**src/rtl/div_unit_if.sv**
```systemverilog
// rtl/div_unit_if.sv - request/result bundle for div_unit
interface div_unit_if #(parameter int WIDTH = 32);
   logic             start;
   logic             sign_mode;
   logic [WIDTH-1:0] dividend;
   logic [WIDTH-1:0] divisor;
   logic [WIDTH-1:0] q;
   logic [WIDTH-1:0] r;
   logic             busy;
   logic             done;
   logic             div_zero;

   modport master (
      output start, sign_mode, dividend, divisor,
      input  q, r, busy, done, div_zero
   );

   modport slave (
      input  start, sign_mode, dividend, divisor,
      output q, r, busy, done, div_zero
   );
endinterface

```
**src/rtl/div_unit.sv**
```systemverilog
// rtl/div_unit.sv - radix-2 restoring signed/unsigned divider, WIDTH steps per result
// Optional: DIV_ZERO_FAST_EN resolves a zero divisor in one cycle without entering RUN.
module div_unit #(
   parameter int WIDTH = 32
) (
   input  logic       clock,
   input  logic       reset,
   div_unit_if.slave  bus
);
   localparam int CW = $clog2(WIDTH + 1);

   typedef enum logic [1:0] {IDLE, RUN, FIN} state_t;

   state_t           state;
   state_t           state_next;
   logic [WIDTH-1:0] rem;
   logic [WIDTH-1:0] quo;
   logic [WIDTH-1:0] dvs;
   logic [CW-1:0]    cnt;
   logic             q_neg;
   logic             r_neg;
   logic             zero;

   logic             accept;
   logic             last;
   logic             fast_zero;
   logic             a_neg;
   logic             b_neg;
   logic [WIDTH-1:0] a_mag;
   logic [WIDTH-1:0] b_mag;
   logic [WIDTH:0]   up;
   logic             ge;
   logic [WIDTH-1:0] rem_step;
   logic [WIDTH-1:0] quo_step;
   logic [WIDTH-1:0] q_fin;
   logic [WIDTH-1:0] r_fin;

   assign accept = (state == IDLE) && bus.start;
   assign last   = (state == RUN) && (cnt == CW'(WIDTH - 1));

`ifdef DIV_ZERO_FAST_EN
   assign fast_zero = (bus.divisor == '0);
`else
   assign fast_zero = 1'b0;
`endif

   assign a_neg = bus.sign_mode & bus.dividend[WIDTH-1];
   assign b_neg = bus.sign_mode & bus.divisor[WIDTH-1];
   assign a_mag = a_neg ? -bus.dividend : bus.dividend;
   assign b_mag = b_neg ? -bus.divisor  : bus.divisor;

   // Partial remainder keeps a carry bit so divisors near 2^WIDTH compare correctly
   assign up       = {rem, quo[WIDTH-1]};
   assign ge       = (up >= {1'b0, dvs});
   assign rem_step = ge ? (up[WIDTH-1:0] - dvs) : up[WIDTH-1:0];
   assign quo_step = {quo[WIDTH-2:0], ge};

   // Zero divisor leaves the dividend magnitude in rem, so sign correction restores it
   assign q_fin = zero  ? '1 : (q_neg ? -quo_step : quo_step);
   assign r_fin = r_neg ? -rem_step : rem_step;

   always_ff @(posedge clock) begin
      if (reset) begin
         state <= IDLE;
      end else begin
         state <= state_next;
      end
   end

   always_comb begin
      state_next = state;
      case (state)
         IDLE:    if (bus.start) state_next = fast_zero ? FIN : RUN;
         RUN:     if (last) state_next = IDLE;
         FIN:     state_next = IDLE;
         default: state_next = IDLE;
      endcase
   end

   always_comb begin
      bus.busy = (state == RUN);
   end

   always_ff @(posedge clock) begin
      if (reset) begin
         rem          <= '0;
         quo          <= '0;
         dvs          <= '0;
         cnt          <= '0;
         q_neg        <= 1'b0;
         r_neg        <= 1'b0;
         zero         <= 1'b0;
         bus.q        <= '0;
         bus.r        <= '0;
         bus.div_zero <= 1'b0;
         bus.done     <= 1'b0;
      end else begin
         bus.done <= 1'b0;
         if (accept) begin
            rem   <= '0;
            quo   <= fast_zero ? bus.dividend : a_mag;
            dvs   <= b_mag;
            q_neg <= a_neg ^ b_neg;
            r_neg <= a_neg;
            zero  <= (bus.divisor == '0);
            cnt   <= '0;
         end else if (state == RUN) begin
            rem <= rem_step;
            quo <= quo_step;
            cnt <= cnt + CW'(1);
            if (last) begin
               bus.q        <= q_fin;
               bus.r        <= r_fin;
               bus.div_zero <= zero;
               bus.done     <= 1'b1;
            end
         end else if (state == FIN) begin
            bus.q        <= '1;
            bus.r        <= quo;
            bus.div_zero <= 1'b1;
            bus.done     <= 1'b1;
         end
      end
   end
endmodule

```
**src/flat_wrapper.sv**
```systemverilog
// flat-port wrapper written by rule: the top's interface ports become plain ports
module div_unit_flat 
#(
   parameter int WIDTH = 32
)
  (clock, reset, bus_start, bus_sign_mode, bus_dividend, bus_divisor, bus_q, bus_r, bus_busy, bus_done, bus_div_zero);
  div_unit_if #(.WIDTH(WIDTH)) bus_i ();
  input  logic clock;
  input  logic reset;
  input wire logic [$bits(bus_i.start)-1:0] bus_start;
  input wire logic [$bits(bus_i.sign_mode)-1:0] bus_sign_mode;
  input wire logic [$bits(bus_i.dividend)-1:0] bus_dividend;
  input wire logic [$bits(bus_i.divisor)-1:0] bus_divisor;
  output wire logic [$bits(bus_i.q)-1:0] bus_q;
  output wire logic [$bits(bus_i.r)-1:0] bus_r;
  output wire logic [$bits(bus_i.busy)-1:0] bus_busy;
  output wire logic [$bits(bus_i.done)-1:0] bus_done;
  output wire logic [$bits(bus_i.div_zero)-1:0] bus_div_zero;
  assign bus_i.start = bus_start;
  assign bus_i.sign_mode = bus_sign_mode;
  assign bus_i.dividend = bus_dividend;
  assign bus_i.divisor = bus_divisor;
  assign bus_q = bus_i.q;
  assign bus_r = bus_i.r;
  assign bus_busy = bus_i.busy;
  assign bus_done = bus_i.done;
  assign bus_div_zero = bus_i.div_zero;
  div_unit #(.WIDTH(WIDTH)) u_core (.clock(clock), .reset(reset), .bus(bus_i));
endmodule
```
**config.mk**
```make
export PLATFORM = asap7
export DESIGN_NAME = div_unit_flat
export DESIGN_NICKNAME = d
export VERILOG_FILES = /design/src/rtl/div_unit_if.sv /design/src/rtl/div_unit.sv /design/src/flat_wrapper.sv
export SDC_FILE = /design/constraint.sdc
export NUM_CORES = 1
export LEC_CHECK = 0
export ABC_AREA = 1
export BUFFER_PORTS_ARGS = -buffer_cell BUFx2_ASAP7_75t_R
export CELL_PAD_IN_SITES_DETAIL_PLACEMENT = 1
export CELL_PAD_IN_SITES_GLOBAL_PLACEMENT = 2
export CORE_ASPECT_RATIO = 0.9
export CORE_MARGIN = 1.2
export CORE_UTILIZATION = 42
export CORNER = BC
export CTS_CLUSTER_SIZE = 10
export DETAILED_ROUTE_END_ITERATION = 12
export GPL_ROUTABILITY_DRIVEN = 0
export GPL_TIMING_DRIVEN = 1
export HOLD_SLACK_MARGIN = 3.0
export PLACE_DENSITY_LB_ADDON = 0.25
export SKIP_LAST_GASP = 1
export SYNTH_ARGS = -nofsm -noshare
export SYNTH_HDL_FRONTEND = slang
export SYNTH_SLANG_ARGS = --single-unit
```
**constraint.sdc**
```tcl
# times in ps, capacitances in fF
create_clock -name clock -period 679 [get_ports clock]
set_clock_uncertainty 20 [all_clocks]
set_input_delay 33.95 -clock clock [delete_from_list [all_inputs] [get_ports clock]]
set_output_delay 33.95 -clock clock [all_outputs]
set_load 0.5 [all_outputs]
```
==> results of run 1 <==
worst max-delay path: stages, from the launching register on:
cell      delay, ps
DFFHQNx1         52
INVx2            12
NAND2x1          15
NAND2x1          17
NOR2x2           14
NAND2x1          13
NOR2x1           13
AND4x1           31
OAI21x1          54
NAND2x2          22
BUFx3            49
NOR2x1           17
INVx1            11
NAND2x1          19
NAND2x1          23
NOR2x1           20
NAND3x1          17
AOI21x1          10
XOR2x2           26
OAI21x1           8
repair_timing:
action / in CTS / in global routing
setup buffers: 0 / 0
hold buffers: 174 / 1
hold endpoints to repair: 69 / 1
power by group through the flow:
stage	Sequential [mW]	Clock, mW	Combinational [mW]
2_1_floorplan	0.437	0	0.713
3_3_place_gp	0.445	0	0.789
3_5_place_dp	0.445	0	0.794
4_1_cts	0.434	0.519	0.820
5_1_grt	0.435	0.533	0.855
6_report	0.434	0.513	0.819
logic make-up (layout without fill, tap and decap cells):
logic type / after synthesis / after routing / synth area share [%]
AO/OA/AOI/OAI: 598 / 598 / 30.6
XOR/XNOR: 124 / 124 / 9.42
buffers and inverters: 390 / 665 / 9.49
flip-flops: 172 / 172 / 23.7
AND/OR/NAND/NOR: 601 / 601 / 26.6
adder cells (fa/ha/maj): 3 / 3 / 0.220
per-layer routing:
layer / vias to the layer above / GRT usage [%] / part of all wire (%)
M7: - / 0 / 0
M6: 0 / 0 / 0
M5: 0 / 2.59 / 2.3
M4: 85 / 2.12 / 5.5
M3: 538 / 23.2 / 51
M2: 9246 / 24.6 / 41
M1: 6582 / - / -
metrics by stage:
stage	setup WS (ps)	instances
2_1_floorplan	294	1888
3_3_place_gp	181	2112
3_5_place_dp	177	2112
4_1_cts	176	2318
5_1_grt	154	2319
6_report	175	2319
worst paths after layout:
kind / from / endpoint / slack [ps] / cells past startpoint
setup / recovery: u_core.rem[16] / u_core.bus.r[27] / 175 / 19
hold / removal: bus_divisor[25] / u_core.dvs[25] / 6 / 6
setup reg to reg: u_core.rem[16] / u_core.bus.r[27] / 175 / 19
hold reg to reg: u_core.bus.r[10] / u_core.bus.r[10] / 16 / 1
registers in the layout (all words and copies together) (netlist names):
signal / count
u_core.bus.div_zero: 1
u_core.zero: 1
u_core.r_neg: 1
u_core.state: 1
u_core.bus.r: 32
u_core.cnt: 6
u_core.bus.done: 1
u_core.dvs: 32
u_core.rem: 32
u_core.quo: 32
u_core.bus.q: 32
u_core.q_neg: 1
synthesized netlist by cell type, types with 8 or more instances:
library cell	n
INVx1	305
AO21x1	158
XNOR2x2	32
AOI21x1	157
XOR2x2	86
OAI21x1	123
AO22x1	32
BUFx2	64
NAND2x1	242
INVx2	8
OR2x2	9
NAND3x1	24
AND3x1	46
AND2x2	51
NAND2x2	11
DFFHQNx1	172
NOR2x1	184
OA21x2	105
area by class of cell:
class	count	share of cell area [%]
Clock buffer	24	3.00
Clock inverter	8	0.476
Inverter	313	5.71
Multi-Input combinational cell	1326	58.5
Sequential cell	172	20.7
Tap cell	156	1.88
Timing Repair Buffer	320	9.70
==> impl_metrics.csv, run 1 <==
group,metric,value,unit
final_layout,antenna_cells,0,
global_route,grt_overflow_total,0,
cts,clkTransAtPathRegs,12,ps
run,maxCapViolCount,0,
power,p_total,1.77,mW
timing,fmax,1980,MHz
cts,numCtsBuffers,17,
yosys,avgSynthCellArea,0.112,um^2
die,die_h,23.7,um
timing,rsz0062_at_grt,"no",
yosys,yosysWarningCount,1,
cts,cts_resized,0,
die,core_area,497,um^2
detailed_routing,wl,5500,um
cts,cts_max_level,4,
critical_path,critPathMaxFanout,36,
die,pin_count,135,
detailed_routing,drc_errors,0,
critical_path,crit_arrival,531,ps
detailed_routing,dr.first_iter.drc_count,124,
detailed_routing,wl_per_cell,2.37,um
hold_path,holdCritPathClass,"in2reg",
placed_design,place_area,221,um^2
yosys,ys_seq_area_share,23.7,%
global_route,grt_pass1_wl,8490,um
critical_path,crit_required,706,ps
final_layout,nets,2219,
detailed_routing,wl_m2,2270,um
timing,fin_crit_sh,74.2,%
detailed_routing,dr.pass1.iters,4,
yosys,netlist-cell-type-count,42,
cts,cts.sinks,172,
critical_path,end_kind,"flop",
detailed_routing,vias,16451,
yosys,netlist_instances,1888,
final_layout,final_area,242,um^2
placed_design,io_buffers,134,
power,leakagePower,159,nW
die,initial_core_util,42.6,%
cts,clk_latency,65,ps
yosys,synth_largest_area_cell,"DFFHQNx1",
final_layout,area_growth_syn_to_layout,14.2,%
timing,tightest_slew,239,ps
final_layout,seq_area,50.2,um^2
global_route,track_usage,10.9,%
timing,hold_ws,6.41,ps
detailed_routing,ant_nets,0,
power,p_per_area,7290,mW/mm^2
die,fp.dieArea,618,um^2
power,p_seq_share,24.6,%
final_layout,final_cell_mix,"310 x BUFx2, 304 x INVx1, 242 x NAND2x1",
final_layout,fin_util,48.7,%
power,p_comb_share,46.4,%
cts,clockBufferDepth,2,
detailed_routing,wl_m3,2800,um
timing,max_slew_margin,25.4,%
die,dieWidth,26.1,um
cts,cts_tree,"built",
yosys,netlist.area_leader.share,23.7,%
cts,cts_root_buf,"BUFx8",
final_layout,n_fill_cell,3602,
die,num_rows,78,
yosys,ys.flop_type,"DFFHQNx1",
power,switching_share,40.8,%
critical_path,critPathLaunchType,"flop",
placed_design,dpl.hpwl,4220,um
power,clockPowerShare,29.1,%
critical_path,path_class,"reg2reg",
timing,setup_viol,0,
yosys,netlist_top_cells_area,"DFFHQNx1 24%, NAND2x1 10%, AOI21x1 8.6%",
outcome,status,"finished, final reports clean",
yosys,synthArstFlopShare,0,%
global_route,grt_pass1_vias,15929,
timing,fin_crit,504,ps
final_layout,multi_input_area,142,um^2
yosys,syn_area,212,um^2
power,ir_drop,0.00273,V
detailed_routing,wl_m4,303,um
detailed_routing,via_per_inst,7.09,
timing,hold_viol,0,
final_layout,layout-drive-gt1-share,30.9,%
timing,finalMaxSlewViolations,0,
power,switchingPower,721,uW
power,p_int,1.04,mW
yosys,ys_ff_latch,172,
timing,setup_tns,0,ps
yosys,syn-num-nets,1957,
final_layout,final_common_cell,"BUFx2",
global_route,grt_max_degree,41,
Note: power is estimated with default switching activity, not from simulation.
==> inputs of run 2 (changes only) <==
--- a/config.mk
+++ b/config.mk
@@ -11,7 +11,7 @@
 export CELL_PAD_IN_SITES_GLOBAL_PLACEMENT = 2
 export CORE_ASPECT_RATIO = 0.9
 export CORE_MARGIN = 1.2
-export CORE_UTILIZATION = 42
+export CORE_UTILIZATION = 35
 export CORNER = BC
 export CTS_CLUSTER_SIZE = 10
 export DETAILED_ROUTE_END_ITERATION = 12
==> constraint.sdc (replaced) <==
# times in ps, capacitances in fF
create_clock -name clock -period 431 [get_ports clock]
set_clock_uncertainty 20 [all_clocks]
set_input_delay 21.55 -clock clock [delete_from_list [all_inputs] [get_ports clock]]
set_output_delay 21.55 -clock clock [all_outputs]
set_load 0.5 [all_outputs]
==> impl_metrics.csv, run 2 (same netlist as run 1, synthesis figures left out) <==
group,metric,value,unit
critical_path,end_kind,"flop",
timing,tightest_slew,196,ps
final_layout,final_cell_mix,"388 x BUFx2, 304 x INVx1, 242 x NAND2x1",
critical_path,critPathMaxFanout,16,
die,core_area,594,um^2
global_route,grt_pass1_wl,8980,um
global_route,grt_max_degree,61,
cts,clockBufferDepth,2,
timing,setup_viol,0,
die,num_rows,85,
cts,cts_max_level,4,
detailed_routing,via_per_inst,6.87,
outcome,status,"finished, final reports clean",
final_layout,final_common_cell,"BUFx2",
hold_path,holdCritPathClass,"in2reg",
timing,setup_tns,0,ps
detailed_routing,wl_per_cell,2.35,um
detailed_routing,vias,17158,
detailed_routing,wl,5860,um
cts,cts_tree,"built",
power,ir_drop,0.00621,V
global_route,grt_pass1_vias,16520,
critical_path,critPathLaunchType,"flop",
die,pin_count,135,
placed_design,io_buffers,134,
die,die_h,25.7,um
final_layout,fin_util,42.6,%
critical_path,crit_arrival,441,ps
power,p_per_area,11100,mW/mm^2
detailed_routing,ant_nets,0,
die,initial_core_util,35.7,%
detailed_routing,dr.pass1.iters,4,
final_layout,area_growth_syn_to_layout,19.4,%
power,leakagePower,167,nW
die,fp.dieArea,730,um^2
global_route,track_usage,9.82,%
final_layout,nets,2342,
global_route,grt_overflow_total,0,
run,maxCapViolCount,0,
timing,hold_viol,0,
detailed_routing,dr.first_iter.drc_count,131,
cts,clkTransAtPathRegs,13,ps
timing,fin_crit,409,ps
cts,clk_latency,70,ps
timing,max_slew_margin,38.8,%
timing,rsz0062_at_grt,"no",
timing,fmax,2440,MHz
cts,cts.sinks,172,
critical_path,crit_required,462,ps
detailed_routing,drc_errors,0,
final_layout,antenna_cells,0,
timing,fin_crit_sh,95.0,%
cts,numCtsBuffers,17,
final_layout,layout-drive-gt1-share,34.7,%
cts,cts_setup_buffers,0,
critical_path,path_class,"reg2reg",
placed_design,dpl.hpwl,4610,um
cts,cts_root_buf,"BUFx8",
die,dieWidth,28.3,um
timing,finalMaxSlewViolations,0,
-- run 2: changes by cell type in the layout (fill, tap and decap cells not counted), sizes merged --
cell,change
BUF,+122
-- run 2: final timing paths --
kind,startpoint,slack [ps],cells after the start,endpoint
min,bus_divisor[31],6,6,u_core.q_neg
min reg2reg,u_core.bus.r[10],15,1,u_core.bus.r[10]
max,u_core.rem[26],22,17,u_core.bus.r[18]
max reg2reg,u_core.rem[26],22,17,u_core.bus.r[18]
-- run 2: cell type report --
class	count	area, um^2
fillers	4124	341
multi-input cells	1326	142
flip-flops and latches	172	50.2
repair buffers	443	33.2
inverters	313	13.8
clock buffers	23	6.95
well taps	213	6.21
clock inverters	8	1.02
-- run 2: what timing repair did --
action | CTS | global route
resized for setup | 0 | 1
hold buffers | 253 | 0
hold endpoints to repair | 75 | 0
setup endpoints to repair | 0 | 2
-- run 2: per-stage QoR --
step / setup WS, ps / area, um^2 / total power, mW / hold slack, ps / std cells
after floorplan: 46.4 / 212 / 1.81 / 4.15 / 1888
after global placement: 16.2 / 227 / 1.98 / 14.8 / 2214
after detailed placement: 13.1 / 227 / 1.99 / 15.1 / 2214
after CTS: 13.2 / 253 / 2.81 / 3.03 / 2498
after global routing: 3.40 / 253 / 2.90 / 3.92 / 2498
final: 21.5 / 253 / 2.80 / 5.69 / 2498
-- run 2: critical path, cell delays in order, from the launching register on --
cell	delay, ps
DFFHQNx1	49
XNOR2x2	29
INVx1	12
NOR2x1	9
INVx1	10
NOR2x1	16
AND4x1	30
OAI21x1	16
BUFx3	32
AO21x1	25
NAND2x1	15
NOR2x1	13
NAND2x1	17
OAI21x1	15
NAND2x1	30
NOR2x1	13
XOR2x2	21
OAI21x1	8
-- run 2: report_power, final --
part | total [mW] | internal (mW) | switching [mW]
sequential | 0.676 | 0.643 | 0.0335
combinational | 1.35 | 0.535 | 0.818
clock | 0.770 | 0.482 | 0.288
-- run 2: per-layer routing --
metal | vias up | GRT usage [%] | routed length (um) | part of all wire [%]
M7 | - | 0 | 0 | 0
M6 | 0 | 0 | 0 | 0
M5 | 2 | 2.26 | 129 | 2.2
M4 | 116 | 1.90 | 354 | 6.0
M3 | 617 | 19.4 | 2800 | 48
M2 | 9595 | 24.1 | 2580 | 44
M1 | 6828 | - | - | -
